`src/rtl/reaction_pkg.sv`:
```
// Shared types and constants for the reaction-time round sequencer.
package reaction_pkg;

  localparam int unsigned MS_W      = 14;
  localparam int unsigned LFSR_W    = 8;
  localparam logic [7:0]  LFSR_SEED = 8'hA5;

  typedef enum logic [2:0] {
    IDLE  = 3'd0,
    DELAY = 3'd1,
    GO    = 3'd2,
    DONE  = 3'd3,
    FOUL  = 3'd4
  } state_e;

  // One step of the 8-bit Fibonacci LFSR (shift left, taps 7,5,4,3).
  function automatic logic [7:0] lfsr_step(input logic [7:0] v);
    return {v[6:0], v[7] ^ v[5] ^ v[4] ^ v[3]};
  endfunction

endpackage

```
`src/rtl/ms_tick.sv`:
```
// Millisecond prescaler: one-cycle tick every TICK_DIV enabled clocks.
module ms_tick #(
  parameter int unsigned TICK_DIV = 50000
) (
  input  logic clk,
  input  logic rst,
  input  logic enable,
  input  logic clear,
  output logic tick
);

  localparam int unsigned CNT_W = (TICK_DIV > 1) ? $clog2(TICK_DIV) : 1;
  localparam logic [CNT_W-1:0] CNT_MAX = CNT_W'(TICK_DIV - 1);

  logic [CNT_W-1:0] cnt_q;
  logic [CNT_W-1:0] cnt_d;

  // Next count: restart on clear, wrap at CNT_MAX, hold while disabled.
  always_comb begin
    cnt_d = cnt_q;
    if (clear) begin
      cnt_d = '0;
    end else if (enable) begin
      cnt_d = (cnt_q == CNT_MAX) ? '0 : cnt_q + CNT_W'(1);
    end
  end

  // Count register.
  always_ff @(posedge clk) begin
    if (rst) begin
      cnt_q <= '0;
    end else begin
      cnt_q <= cnt_d;
    end
  end

  assign tick = enable && (cnt_q == CNT_MAX);

endmodule

```
`src/rtl/reaction_ctrl.sv`:
```
// Reaction-time game round sequencer: random hold-off, GO light, ms timing,
// foul and timeout handling, latched result for the display path.
module reaction_ctrl
  import reaction_pkg::*;
#(
  parameter int unsigned TICK_DIV     = 50000,
  parameter int unsigned DELAY_MIN_MS = 1000,
  parameter int unsigned RAND_BITS    = 8,
  parameter int unsigned MAX_MS       = 9999
) (
  input  logic            clk,
  input  logic            rst,
  input  logic            enable,
  input  logic            start,
  output logic            go_led,
  output logic            busy,
  output logic [MS_W-1:0] result_ms,
  output logic            result_valid,
  output logic            timeout,
  output logic            foul
);

  // Configuration sanity checks at elaboration.
  if (RAND_BITS > LFSR_W) begin : g_bad_rand_bits
    $error("reaction_ctrl: RAND_BITS must not exceed the LFSR width");
  end
  if (DELAY_MIN_MS + ((2 ** RAND_BITS) - 1) * 4 >= (2 ** MS_W)) begin : g_bad_delay
    $error("reaction_ctrl: maximum hold-off does not fit the ms counter");
  end
  if (MAX_MS < 1 || MAX_MS >= (2 ** MS_W)) begin : g_bad_max
    $error("reaction_ctrl: MAX_MS out of range for the ms counter");
  end
  if (DELAY_MIN_MS < 1) begin : g_bad_min
    $error("reaction_ctrl: DELAY_MIN_MS must be at least 1");
  end

  localparam logic [LFSR_W-1:0] RAND_MASK = LFSR_W'((9'(1) << RAND_BITS) - 9'(1));
  localparam logic [MS_W-1:0]   MAX_V     = MS_W'(MAX_MS);
  localparam logic [MS_W-1:0]   MAX_M1    = MS_W'(MAX_MS - 1);
  localparam logic [MS_W-1:0]   MIN_V     = MS_W'(DELAY_MIN_MS);

  state_e            state_q, state_d;
  logic [MS_W-1:0]   ms_q, ms_d;
  logic [MS_W-1:0]   result_q, result_d;
  logic [LFSR_W-1:0] lfsr_q, lfsr_d;
  logic              timeout_q, timeout_d;
  logic              go_led_q, go_led_d;
  logic              busy_q, busy_d;
  logic              valid_q, valid_d;
  logic              foul_q, foul_d;
  logic              clear_c;
  logic              start_ev;
  logic              tick;
  logic [MS_W-1:0]   load_ms;

  // A start pulse only counts while enabled; it is not queued.
  assign start_ev = start && enable;
  assign load_ms  = MIN_V + (MS_W'(lfsr_q & RAND_MASK) << 2);

  ms_tick #(
    .TICK_DIV (TICK_DIV)
  ) u_ms_tick (
    .clk    (clk),
    .rst    (rst),
    .enable (enable),
    .clear  (clear_c),
    .tick   (tick)
  );

  // Round sequencing, counter update and next output values.
  always_comb begin
    state_d   = state_q;
    ms_d      = ms_q;
    result_d  = result_q;
    timeout_d = timeout_q;
    clear_c   = 1'b0;
    lfsr_d    = lfsr_step(lfsr_q);

    case (state_q)
      IDLE, DONE: begin
        if (start_ev) begin
          state_d   = DELAY;
          ms_d      = load_ms;
          timeout_d = 1'b0;
          clear_c   = 1'b1;
        end
      end
      DELAY: begin
        if (start_ev) begin
          state_d = FOUL;
        end else if (tick) begin
          if (ms_q == MS_W'(1)) begin
            state_d = GO;
            ms_d    = '0;
            clear_c = 1'b1;
          end else begin
            ms_d = ms_q - MS_W'(1);
          end
        end
      end
      GO: begin
        if (start_ev) begin
          state_d   = DONE;
          result_d  = ms_q;
          timeout_d = 1'b0;
        end else if (tick) begin
          if (ms_q == MAX_M1) begin
            state_d   = DONE;
            ms_d      = MAX_V;
            result_d  = MAX_V;
            timeout_d = 1'b1;
          end else begin
            ms_d = ms_q + MS_W'(1);
          end
        end
      end
      FOUL: begin
        if (start_ev) begin
          state_d = IDLE;
        end
      end
      default: begin
        state_d = IDLE;
      end
    endcase

    go_led_d = (state_d == GO);
    busy_d   = (state_d == DELAY) || (state_d == GO);
    valid_d  = (state_d == DONE);
    foul_d   = (state_d == FOUL);
  end

  // State, counters, LFSR and output registers.
  always_ff @(posedge clk) begin
    if (rst) begin
      state_q   <= IDLE;
      ms_q      <= '0;
      result_q  <= '0;
      lfsr_q    <= LFSR_SEED;
      timeout_q <= 1'b0;
      go_led_q  <= 1'b0;
      busy_q    <= 1'b0;
      valid_q   <= 1'b0;
      foul_q    <= 1'b0;
    end else begin
      lfsr_q <= lfsr_d;
      if (enable) begin
        state_q   <= state_d;
        ms_q      <= ms_d;
        result_q  <= result_d;
        timeout_q <= timeout_d;
        go_led_q  <= go_led_d;
        busy_q    <= busy_d;
        valid_q   <= valid_d;
        foul_q    <= foul_d;
      end
    end
  end

  assign go_led       = go_led_q;
  assign busy         = busy_q;
  assign result_ms    = result_q;
  assign result_valid = valid_q;
  assign timeout      = timeout_q;
  assign foul         = foul_q;

endmodule

```
`config.mk`:
```
export PLATFORM = asap7
export DESIGN_NAME = reaction_ctrl
export DESIGN_NICKNAME = d
export VERILOG_FILES = /design/src/rtl/reaction_pkg.sv /design/src/rtl/ms_tick.sv /design/src/rtl/reaction_ctrl.sv
export SDC_FILE = /design/constraint.sdc
export NUM_CORES = 1
export LEC_CHECK = 0
export ABC_CLOCK_PERIOD_IN_PS = 280
export BUFFER_PORTS_ARGS = -buffer_cell BUFx2_ASAP7_75t_R
export CAP_MARGIN = 10
export CELL_PAD_IN_SITES_DETAIL_PLACEMENT = 0
export CELL_PAD_IN_SITES_GLOBAL_PLACEMENT = 1
export CORE_ASPECT_RATIO = 2
export CORE_MARGIN = 1.5
export CORE_UTILIZATION = 24
export CORNER = BC
export DETAILED_ROUTE_END_ITERATION = 10
export PLACE_DENSITY_LB_ADDON = 0.1
export SYNTH_ARGS = -nofsm -noshare
export SYNTH_HDL_FRONTEND = slang
export SYNTH_HIERARCHICAL = 1
export SYNTH_MINIMUM_KEEP_SIZE = 0
export SYNTH_SLANG_ARGS = --single-unit
```
`constraint.sdc`:
```
# times in ps, capacitances in fF
create_clock -name clk -period 280 [get_ports clk]
set_clock_uncertainty 10 [all_clocks]
set_input_delay 28 -clock clk [delete_from_list [all_inputs] [get_ports clk]]
set_output_delay 28 -clock clk [all_outputs]
set_load 1 [all_outputs]
```
# --- After elaboration in Yosys (flattened, before gate mapping) ---
# Cells that the tools add are included.
totals:
  reg_bits: 60
  inputBits: 4
  output_inout_bits: 19
  word_cells: 79
op_classes:
  addsub: 4
  eq_ne: 18
  n_mux: 31
  n_bitwise: 3
  reduce_logical: 13
op_table:
  columns: ["operator", "n"]
  rows:
  - ["14-bit two-way mux", 10]
  - ["14-bit case mux with 3 select lines", 1]
  - ["3-bit two-way mux", 8]
  - ["16-bit by 1-bit adder with 16-bit output, second input constant", 1]
  - ["16-bit == test, second input constant", 1]
  - ["16-bit two-way mux", 1]
  - ["14-bit by 1-bit adder with 14-bit output, second input constant", 1]
  - ["14-bit by 1-bit == test with 1-bit output, second input constant", 1]
  - ["14-bit == test, second input constant", 1]
  - ["14-bit by 1-bit subtractor with 14-bit output, second input constant", 1]
  - ["3-bit by 2-bit == test with 1-bit output, second input constant", 4]
  - ["3-bit case mux with 4 select lines", 1]
  - ["10-bit by 10-bit adder with 11-bit output, first input constant", 1]
  - ["2-bit != test, second input constant", 5]
  - ["1-bit two-way mux", 8]
  - ["7-bit AND reduction", 1]
  - ["3-bit by 1-bit == test with 1-bit output, second input constant", 2]
  - ["3-bit == test, second input constant", 2]
  - ["3-bit != test, second input constant", 2]
  - ["2-bit nonzero test", 3]
  - ["5-bit AND reduction", 1]
  - ["1-bit case mux with 2 select lines", 2]
  - ["4-bit AND reduction", 1]
  - ["2-bit OR reduction", 2]
  - ["5 further kinds", 8]

# --- Logic depth before layout (Yosys ltp) ---
# Gate-level depths: netlist of run 1.
logic_depth:
  ltp_word: 7
  mapped_depth: 10
  ltp_nobuf: 10

# --- By module ---
# Netlist of run 1, hierarchy kept.
modules_own_cells:
  columns: ["mod", "instances", "cells_each", "area_per_inst_um2", "seq_area_each_um2"]
  rows:
  - ["reaction_ctrl", 1, 331, 41.174, 12.539]
  - ["ms_tick", 1, 83, 11.270, 4.666]

# --- Worst setup path after synthesis of run 1 ---
# OpenSTA, ideal clock, no wires.
synth_path:
  path_kind: "reg-to-reg"
  startpoint: "register u_ms_tick.cnt_q[0]"
  endpoint: "register u_ms_tick.cnt_q[10]"
  setup_time_ps: 7.2
  arrival_time_ps: 242.4
  required_ps: 262.8
  setup_slack_ps: 20.5
  path_stages_with_launch: 11
  n_path_buf: 0
  period_less_slack_ps: 259.5
  path_cell_list: "DFFHQNx1 -> INVx1 -> AND4x1 -> AND4x1 -> AND3x2 -> AND3x1 -> AO21x1 -> NAND2x1 -> AOI21x1 -> NOR2x1 -> AND2x2"
synth_via:
  elab_chain_cells: 6
  word_cells_on_any_way: 8
  cone_classes: "add/sub: 1; eq/ne: 1; mux: 4; reduce/logical: 2"
synth_lines:
  columns: ["item", "line", "rtl"]
  rows:
  - ["from (decl)", "ms_tick.sv:15", "logic [CNT_W-1:0] cnt_q;"]
  - ["from (signal assigned)", "ms_tick.sv:33", "cnt_q <= cnt_d;"]
  - ["16-bit == test", "ms_tick.sv:37", "assign tick = enable && (cnt_q == CNT_MAX);"]
  - ["1-bit logical AND", "ms_tick.sv:37", null]
  - ["via tick", "reaction_ctrl.sv:53", "logic tick;"]
  - ["1-bit two-way mux", "reaction_ctrl.sv:91", "end else if (tick) begin"]
  - ["1-bit two-way mux", "reaction_ctrl.sv:89", "if (start_ev) begin"]
  - ["1-bit case mux with 2 select lines", "reaction_ctrl.sv:79", "case (state_q)"]
  - ["via clear_c", "reaction_ctrl.sv:51", "logic clear_c;"]
  - ["2-bit OR reduction (no line)", null, null]
# The timed path passes the listed nets, and every way through them passes these cells.
# A chain may end at the register's enable or synchronous reset.

# --- Worst setup path after layout of run 1 ---
layout_path:
  startpoint: "register u_ms_tick.cnt_q[2]"
  endpoint: "register u_ms_tick.cnt_q[13]"
# The elaborated chain is that of the path after synthesis.

==> run summary, run 1 <==
Synth Instances = 414
CTS resizes = 0
Post-Synthesis Cell Area = 52.4 µm²
reg-to-reg startpoint = u_ms_tick/cnt_q[2]
top cells by area, synth = DFFHQNx1 33%, AND3x1 6.0%, NAND2x1 5.8%, AND2x2 4.3%, XNOR2x2 4.0%
largest net degree at the start of global routing = 23
R2R depth = 10
Final GP Congestion = 0.538
cell taking the most area after synthesis = DFFHQNx1
post-placement cell area = 59.1 µm²
CP Data Required Time = 315 ps
Combinational Power Share = 23.5%
Routed Antenna Nets = 0
syn_nets = 418
Die W = 13.5 µm
final wirelength = 1350 µm
total CTS buffers = 9
worst reg-to-reg setup slack = 13 ps
Sequential Power Share = 41.3%
final setup violation count = 0
root buffer cell = BUFx4
share of cells above drive strength 1 = 37.3%
RSZ-0062 raised after global routing = false
element type at the critical path end = flop
fin crit period = 267 ps
Yosys top cell area share = 32.8%
Post-synth top cells = 59 x DFFHQNx1, 43 x INVx1, 36 x AND3x1
Initial Util = 24.5%
Crit. Startpoint = u_ms_tick/cnt_q[2]
max_slew headroom = 59.3%
vias in the first global route = 3669
Distinct cells, synth = 40
Clock Power Share = 35.3%
P_leak = 0.0391 µW
gr usage total = 5.30%
initial DRC count = 67
Slew @ Worst Pin = 130 ps
Power Internal = 618 µW
max-cap violations = 0
clock buffer depth = 2
Port Buf Inserts = 22
height of the die = 23.9 µm
critical path type = reg2reg
WL per Instance = 2.22 µm
Psw = 234 µW
switch share = 27.5%
DRT Pass-1 Iters = 4
ant diodes = 0
H-tree levels = 3
Hold Buf Count CTS = 0
TritonCTS clock tree = done
Vias = 3700
critical path startpoint category = flop
Clock Latency Late Sink = 48 ps
CTS sink cnt = 59
count leader, synth = DFFHQNx1
fin nets = 458
Final Slew Violations = 0
area grow syn2layout = 16.3%
synthesized area per cell = 0.127 µm²
Peak Freq = 3.74 GHz
worst hold endpoint = result_valid
hold path cells = 3
Max rail drop VDD = 3.45 mV
Core ar. = 214 µm²
Synth Warn # = 33
HPWL after DPL = 1050 µm
Congestion Overflow GR = 0
sequential fraction of the synthesis area = 32.8%
Post-CTS Repair Setup Buffers = 0
Crit Reg-Reg Endpoint = u_ms_tick/cnt_q[13]
# rows = 76
critical path peak fanout = 10
#FFs+latches synth = 59
Fin. Hold Viols = 0
via-per-instance ratio = 6.09
Reg clk slew, reported paths = 15 ps
total negative slack = 0 ps
HP Start = rst
ys flop type = DFFHQNx1
post-route cell area = 61.0 µm²
P per Cell Area = 14000 nW/µm²
IO Count = 23
period utilization = 95.4%
async set or reset register ratio after synthesis = 0%
Hold Crit Class = in2reg
die area = 322 µm²
first-pass GRT wire length = 2040 µm
DRC Markers = 0
Data arrival, critical path = 302 ps
run status = finished, final reports clean
[area by class of cell]
type / count / area [µm²]
clock buffer: 13 / 1.94
tap: 152 / 4.43
timing repair buffer: 58 / 4.75
inverter: 43 / 1.88
sequential: 59 / 17.2
fill: 1073 / 153
multi-input combinational: 283 / 30.8
[how the worst max path moves through the flow]
stage	cells past startpoint	slack, ps	to
2_1_floorplan	10	20	u_ms_tick/cnt_q[10]
3_3_place_gp	10	9	u_ms_tick/cnt_q[13]
3_5_place_dp	10	8	u_ms_tick/cnt_q[13]
4_1_cts	10	10	u_ms_tick/cnt_q[13]
5_1_grt	10	1	u_ms_tick/cnt_q[13]
6_report	10	13	u_ms_tick/cnt_q[13]
[critical path, cell delays in order, from the launching register on]
cell and delay (ps):
DFFHQNx1 45, NOR2x1 10, AND4x1 23, AND4x1 29, AND3x2 27, AND3x1 22
AO21x1 16, NAND2x1 8, AOI21x1 14, NOR2x1 30, AND2x2 28
[flip-flops by register name, indices dropped and copies added, names as in the netlist]
signal / flops
busy: 1
go_led: 1
lfsr_q: 8
ms_q: 14
result_ms: 14
result_valid: 1
state_q: 3
timeout: 1
u_ms_tick/cnt_q: 16
[placed cells by master (no fill, tap or decap), types with 3 or more instances in the layout]
cell and n:
AO21x1 14, DFFHQNx1 59, BUFx4 9, OA211x2 9, OR3x2 3, XNOR2x2 13, BUFx2 22, AOI211x1 8
INVx1 43, OR2x2 8, OR3x1 18, BUFx3 36, AOI21x1 11, NOR2x1 14, AND2x2 26, NAND2x1 35
OR4x1 9, OA21x2 16, AO32x1 6, AND4x1 7, XOR2x2 13, OAI22x1 7, AND3x1 36, OR5x1 3
AO221x1 7
[per-stage QoR]
step	util [%]	hold WS [ps]	std cells	setup slack (ps)	total power (µW)
final	28.5	9.49	608	12.8	852
after global routing	28.5	8.69	608	1.16	879
after CTS	28.5	7.32	608	9.83	860
after detailed placement	27.6	28.7	595	7.89	564
after global placement	27.6	28.6	595	8.51	564
after floorplan	-	24.8	414	20.5	529
[cells by family (layout without fill, tap and decap cells)]
group | Yosys count | after routing | synth area share [%]
compound gates | 84 | 84 | 19.6
buf+inv | 72 | 114 | 8.48
simple gates | 170 | 170 | 30.2
flops | 59 | 59 | 32.8
fa+ha+maj | 1 | 1 | 0.250
xor+xnor | 28 | 28 | 8.62
[power groups by stage]
stage	registers (µW)	clock network, µW	logic (µW)
after floorplan	356	0	174
after CTS	352	307	201
final	352	301	200
after detailed placement	363	0	201
after global routing	353	318	208
after global placement	363	0	202
[layer usage]
metal | GRT usage, % | wire length (µm) | up-vias
M1 | - | - | 1508
M2 | 8.52 | 437 | 2050
M3 | 13.3 | 824 | 116
M4 | 1.43 | 51 | 26
M5 | 1.94 | 39 | 0
M6 | 0 | 0 | 0
M7 | 0 | 0 | -
(Power assumes the default switching activity.)
==> run 2: changes to the inputs <==
--- a/config.mk
+++ b/config.mk
@@ -5,7 +5,7 @@
 export SDC_FILE = /design/constraint.sdc
 export NUM_CORES = 1
 export LEC_CHECK = 0
-export ABC_CLOCK_PERIOD_IN_PS = 280
+export ABC_CLOCK_PERIOD_IN_PS = 340
 export BUFFER_PORTS_ARGS = -buffer_cell BUFx2_ASAP7_75t_R
 export CAP_MARGIN = 10
 export CELL_PAD_IN_SITES_DETAIL_PLACEMENT = 0
==> constraint.sdc (replaced) <==
# times in ps, capacitances in fF
create_clock -name clk -period 340 [get_ports clk]
set_clock_uncertainty 10 [all_clocks]
set_input_delay 34 -clock clk [delete_from_list [all_inputs] [get_ports clk]]
set_output_delay 34 -clock clk [all_outputs]
set_load 1 [all_outputs]
==> run summary, run 2 (same netlist as run 1, synthesis figures left out) <==
largest net degree at the start of global routing = 21 (-8.7%)
critical path startpoint category = flop
HP Start = rst
post-placement cell area = 56.9 µm² (-3.6%)
final setup violation count = 0 (unchanged)
area grow syn2layout = 12.2%
Clock Latency Late Sink = 48 ps (about the same)
gr usage total = 5.26% (-0.048 points)
Fin. Hold Viols = 0 (unchanged)
Hold Crit Class = in2reg
fin crit period = 283 ps (+16.0 ps)
worst reg-to-reg setup slack = 57 ps (+44 ps)
DRT Pass-1 Iters = 3 (-1)
CTS resizes = 0 (unchanged)
total negative slack = 0 ps (unchanged)
P_leak = 0.0360 µW (-7.8%)
Core ar. = 214 µm² (unchanged)
reg-to-reg startpoint = u_ms_tick/cnt_q[0]
clock buffer depth = 2 (unchanged)
element type at the critical path end = flop
TritonCTS clock tree = done
most frequent cells in the layout = 59 x DFFHQNx1, 43 x INVx1, 36 x AND3x1
run status = finished, final reports clean
Reg clk slew, reported paths = 16 ps (+2 ps)
Largest register FFs = 16 (unchanged)
height of the die = 23.9 µm (unchanged)
share of cells above drive strength 1 = 33.9% (-3.3 points)
Largest Register = u_ms_tick/cnt_q
WL per Instance = 2.30 µm (+3.5%)
initial DRC count = 56 (-16%)
RSZ-0062 raised after global routing = false
via-per-instance ratio = 6.26 (+2.8%)
P per Cell Area = 11600 nW/µm² (-17%)
CP Data Required Time = 371 ps (+56 ps)
Routed Antenna Nets = 0 (unchanged)
final wirelength = 1350 µm (-0.37%)
R2R depth = 9 (-1)
Congestion Overflow GR = 0 (unchanged)
worst hold endpoint = ms_q[13]
fin nets = 433 (-5.5%)
period utilization = 83.3% (-12 points)
Post-CTS Repair Setup Buffers = 0 (unchanged)
Port Buf Inserts = 22 (unchanged)
ant diodes = 0 (unchanged)
Peak Freq = 3.53 GHz (-5.6%)
HPWL after DPL = 1020 µm (-3.5%)
post-route cell area = 58.8 µm² (-3.5%)
Final Slew Violations = 0 (unchanged)
Final GP Congestion = 0.515 (-4.3%)
critical path, cell by cell = INVx1 -> AND4x1 -> AND4x1 -> INVx1 -> OR3x1 -> AO21x1 -> OAI22x1 -> OA21x2 -> OA21x2
vias in the first global route = 3497 (-4.7%)
IO Count = 23 (unchanged)
die area = 322 µm² (unchanged)
CTS sink cnt = 59 (unchanged)
critical path type = reg2reg
Vias = 3660 (-1.1%)
H-tree levels = 3 (unchanged)
commonest non-fill, non-tap cell in the layout = DFFHQNx1
Hold Buf Count CTS = 0 (unchanged)
Data arrival, critical path = 314 ps (+12 ps)
max_slew headroom = 67.5% (+8.2 points)
max-cap violations = 0 (unchanged)
DRC Markers = 0 (unchanged)
hold path cells = 3 (unchanged)
Initial Util = 24.5% (unchanged)
Die W = 13.5 µm (unchanged)
first-pass GRT wire length = 2010 µm (-1.7%)
slowest stage cell, crit path = AO21x1
Max rail drop VDD = 2.89 mV (-16%)
CP max stage delay = 53 ps (+8 ps)
root buffer cell = BUFx4
Slew @ Worst Pin = 104 ps (-26.1 ps)
critical path peak fanout = 16 (+6)
total CTS buffers = 9 (unchanged)
# rows = 76 (unchanged)
Crit Reg-Reg Endpoint = ms_q[1]
==> run 2: how the worst max path moves through the flow <==
stage / startpoint / endpoint / slack [ps] / cells after the start
global placement: u_ms_tick/cnt_q[0] / ms_q[1] / 56 / 9
CTS: u_ms_tick/cnt_q[0] / ms_q[1] / 57 / 9
global route: u_ms_tick/cnt_q[0] / ms_q[1] / 45 / 9
finish: u_ms_tick/cnt_q[0] / ms_q[1] / 57 / 9
detailed placement: u_ms_tick/cnt_q[0] / ms_q[1] / 53 / 9
floorplan: u_ms_tick/cnt_q[0] / u_ms_tick/cnt_q[10] / 80 / 10
==> run 2: layout make-up <==
type                       instances  area [µm²]
fill                            1003         155
timing repair buffer              33        2.62
clock inverter                     2       0.175
clock buffer                      13        1.74
tap                              152        4.43
sequential                        59        17.2
multi-input combinational        283        30.8
inverter                          43        1.88
==> run 2: where the power goes <==
group,internal (µW),leakage (µW),switching (µW)
logic,78.1,0.0249,73.9
clock network,133,0.00159,107
registers,276,0.00958,17.4
total,486,0.0360,198
==> run 2: critical path, delay by kind of cell (launching register included) <==
kind            cells  cell delay, ps
flops               1              50
buf+inv             2              26
simple gates        3              76
compound gates      4             111
==> run 2: stage by stage <==
stage                     hold slack (ps)  instances  utilization, %  worst slack [ps]  power, µW
final                                5.37        585            27.5              56.8        685
after global routing                 4.00        585            27.5              44.9        706
after CTS                            4.32        585            27.5              56.7        690
after detailed placement             28.7        570            26.6              53.3        455
after global placement               28.3        570            26.6              55.9        456
after floorplan                      25.3        414               -              80.5        436
==> run 2: per-layer routing <==
| layer | global-route usage, % | vias to the layer above | wire length [µm] |
|---|---|---|---|
| M7 | 0 | - | 0 |
| M4 | 1.21 | 27 | 45 |
| M6 | 0 | 0 | 0 |
| M5 | 2.30 | 0 | 44 |
| M3 | 12.8 | 104 | 804 |
| M2 | 8.83 | 2068 | 453 |
| M1 | - | 1461 | - |
==> run 3: changes to the inputs <==
--- a/config.mk
+++ b/config.mk
@@ -5,7 +5,7 @@
 export SDC_FILE = /design/constraint.sdc
 export NUM_CORES = 1
 export LEC_CHECK = 0
-export ABC_CLOCK_PERIOD_IN_PS = 340
+export ABC_CLOCK_PERIOD_IN_PS = 294
 export BUFFER_PORTS_ARGS = -buffer_cell BUFx2_ASAP7_75t_R
 export CAP_MARGIN = 10
 export CELL_PAD_IN_SITES_DETAIL_PLACEMENT = 0
==> constraint.sdc (replaced) <==
# times in ps, capacitances in fF
create_clock -name clk -period 294 [get_ports clk]
set_clock_uncertainty 10 [all_clocks]
set_input_delay 29.4 -clock clk [delete_from_list [all_inputs] [get_ports clk]]
set_output_delay 29.4 -clock clk [all_outputs]
set_load 1 [all_outputs]
==> run summary, run 3 (same netlist as run 1, synthesis figures left out) <==
area grow syn2layout = 14.7%
Power Internal = 570 µW (+17%)
RSZ-0062 raised after global routing = false
Final GP Congestion = 0.535 (+3.8%)
Initial Util = 24.5% (unchanged)
root buffer cell = BUFx4
H-tree levels = 3 (unchanged)
Congestion Overflow GR = 0 (unchanged)
ant diodes = 0 (unchanged)
largest net degree at the start of global routing = 21 (unchanged)
final wirelength = 1340 µm (-0.30%)
fin nets = 448 (+3.5%)
Core ar. = 214 µm² (unchanged)
HPWL after DPL = 1040 µm (+2.3%)
P_leak = 0.0378 µW (+4.7%)
power consumption = 801 µW (+17%)
via-per-instance ratio = 6.05 (-3.2%)
Combinational Power Share = 23.3% (+1.1 points)
gr usage total = 5.23% (-0.025 points)
commonest non-fill, non-tap cell in the layout = DFFHQNx1
Routed Antenna Nets = 0 (unchanged)
Max rail drop VDD = 3.36 mV (+17%)
Register Area = 17.2 µm² (unchanged)
Die W = 13.5 µm (unchanged)
critical path peak fanout = 11 (-5)
Port Buf Inserts = 22 (unchanged)
Hold Buf Count CTS = 0 (unchanged)
worst reg-to-reg setup slack = 19 ps (-38 ps)
element type at the critical path end = flop
CTS sink cnt = 59 (unchanged)
run status = finished, final reports clean
max_slew headroom = 62.0% (-5.5 points)
first-pass GRT wire length = 2010 µm (+0.35%)
Hold Crit Class = in2reg
DRC Markers = 0 (unchanged)
Peak Freq = 3.64 GHz (+3.0%)
Psw = 231 µW (+17%)
clock buffer depth = 2 (unchanged)
final setup violation count = 0 (unchanged)
final core occ = 28.1% (+0.60 points)
multi-input logic area = 30.8 µm² (unchanged)
Largest Register = u_ms_tick/cnt_q
Largest register FFs = 16 (unchanged)
M3 wire len = 803 µm (-0.12%)
max-cap violations = 0 (unchanged)
Clock Power Share = 34.8% (-0.2 points)
WL M2 = 439 µm (-3.1%)
Slew @ Worst Pin = 122 ps (+17.5 ps)
Post-CTS Repair Setup Buffers = 0 (unchanged)
Reg clk slew, reported paths = 16 ps (about the same)
critical path type = reg2reg
total negative slack = 0 ps (unchanged)
# rows = 76 (unchanged)
WL per Instance = 2.23 µm (-3.0%)
Data arrival, critical path = 305 ps (-10 ps)
die area = 322 µm² (unchanged)
switch share = 28.8% (-0.083 points)
Fin. Hold Viols = 0 (unchanged)
M4 routed WL = 52 µm (+16%)
period utilization = 93.5% (+10 points)
Clock Latency Late Sink = 48 ps (about the same)
vias in the first global route = 3637 (+4.0%)
initial DRC count = 59 (+5.4%)
CP Data Required Time = 324 ps (-48 ps)
P per Cell Area = 13300 nW/µm² (+14%)
TritonCTS clock tree = done
share of cells above drive strength 1 = 36.3% (+2.4 points)
most frequent cells in the layout = 59 x DFFHQNx1, 43 x INVx1, 36 x AND3x1
fin crit period = 275 ps (-8.18 ps)
Sequential Power Share = 41.9% (-0.9 points)
IO Count = 23 (unchanged)
Vias = 3638 (-0.60%)
DRT Pass-1 Iters = 4 (+1)
Final Slew Violations = 0 (unchanged)
total CTS buffers = 9 (unchanged)
height of the die = 23.9 µm (unchanged)
Filler Cell Count = 1065 (+6.2%)
CTS resizes = 0 (unchanged)
critical path startpoint category = flop
## run 3: changes by cell type in the layout (fill, tap and decap cells not counted)
cell    delta
BUFx2      +2
BUFx3     +16
BUFx4f     -1
BUFx6f     -1
## run 3: power by group through the flow
| stage | registers (µW) | logic [µW] | clock network, µW |
|---|---|---|---|
| 4_1_cts | 336 | 189 | 286 |
| 2_1_floorplan | 339 | 165 | 0 |
| 3_3_place_gp | 346 | 189 | 0 |
| 3_5_place_dp | 346 | 188 | 0 |
| 6_report | 335 | 187 | 279 |
| 5_1_grt | 336 | 195 | 296 |
## run 3: area by class of cell
class / instances / area share (%)
sequential: 59 / 28.6
multi-input combinational: 283 / 51.2
clock inverter: 2 / 0.291
clock buffer: 14 / 2.93
tap: 152 / 7.37
timing repair buffer: 48 / 6.45
inverter: 43 / 3.13
## run 3: metrics by stage
| step | instance area (µm²) | worst slack (ps) | hold slack (ps) | cells |
|---|---|---|---|---|
| after CTS | 60.1 | 16.2 | 8.79 | 601 |
| after global placement | 58.2 | 15.8 | 28.1 | 585 |
| after global routing | 60.1 | 6.09 | 8.23 | 601 |
| after floorplan | 52.4 | 34.5 | 25.3 | 414 |
| after detailed placement | 58.2 | 13.4 | 28.2 | 585 |
| final | 60.1 | 19.0 | 8.66 | 601 |
## run 3: final timing paths
| check | end | cells past startpoint | start |
|---|---|---|---|
| min reg2reg | lfsr_q[7] | 1 | lfsr_q[6] |
| max | ms_q[13] | 9 | u_ms_tick/cnt_q[1] |
| max reg2reg | ms_q[13] | 9 | u_ms_tick/cnt_q[1] |
| min | result_valid | 3 | rst |
## run 3: layer usage
metal / vias to the layer above / share of wire [%] / track usage [%]
M2: 2011 / 33 / 8.46
M3: 103 / 60 / 12.9
M4: 33 / 3.9 / 1.46
M6: 0 / 0 / 0
M1: 1491 / - / -
M5: 0 / 3.5 / 2.10
M7: - / 0 / 0
## run 3: worst max-delay path: stages, from the launching register on
cell      delay, ps
DFFHQNx1         47
NOR2x1           12
AND4x1           23
AND4x1           29
INVx1            13
OR3x1            25
AO21x1           44
BUFx3            29
NAND2x1           8
AND4x1           23
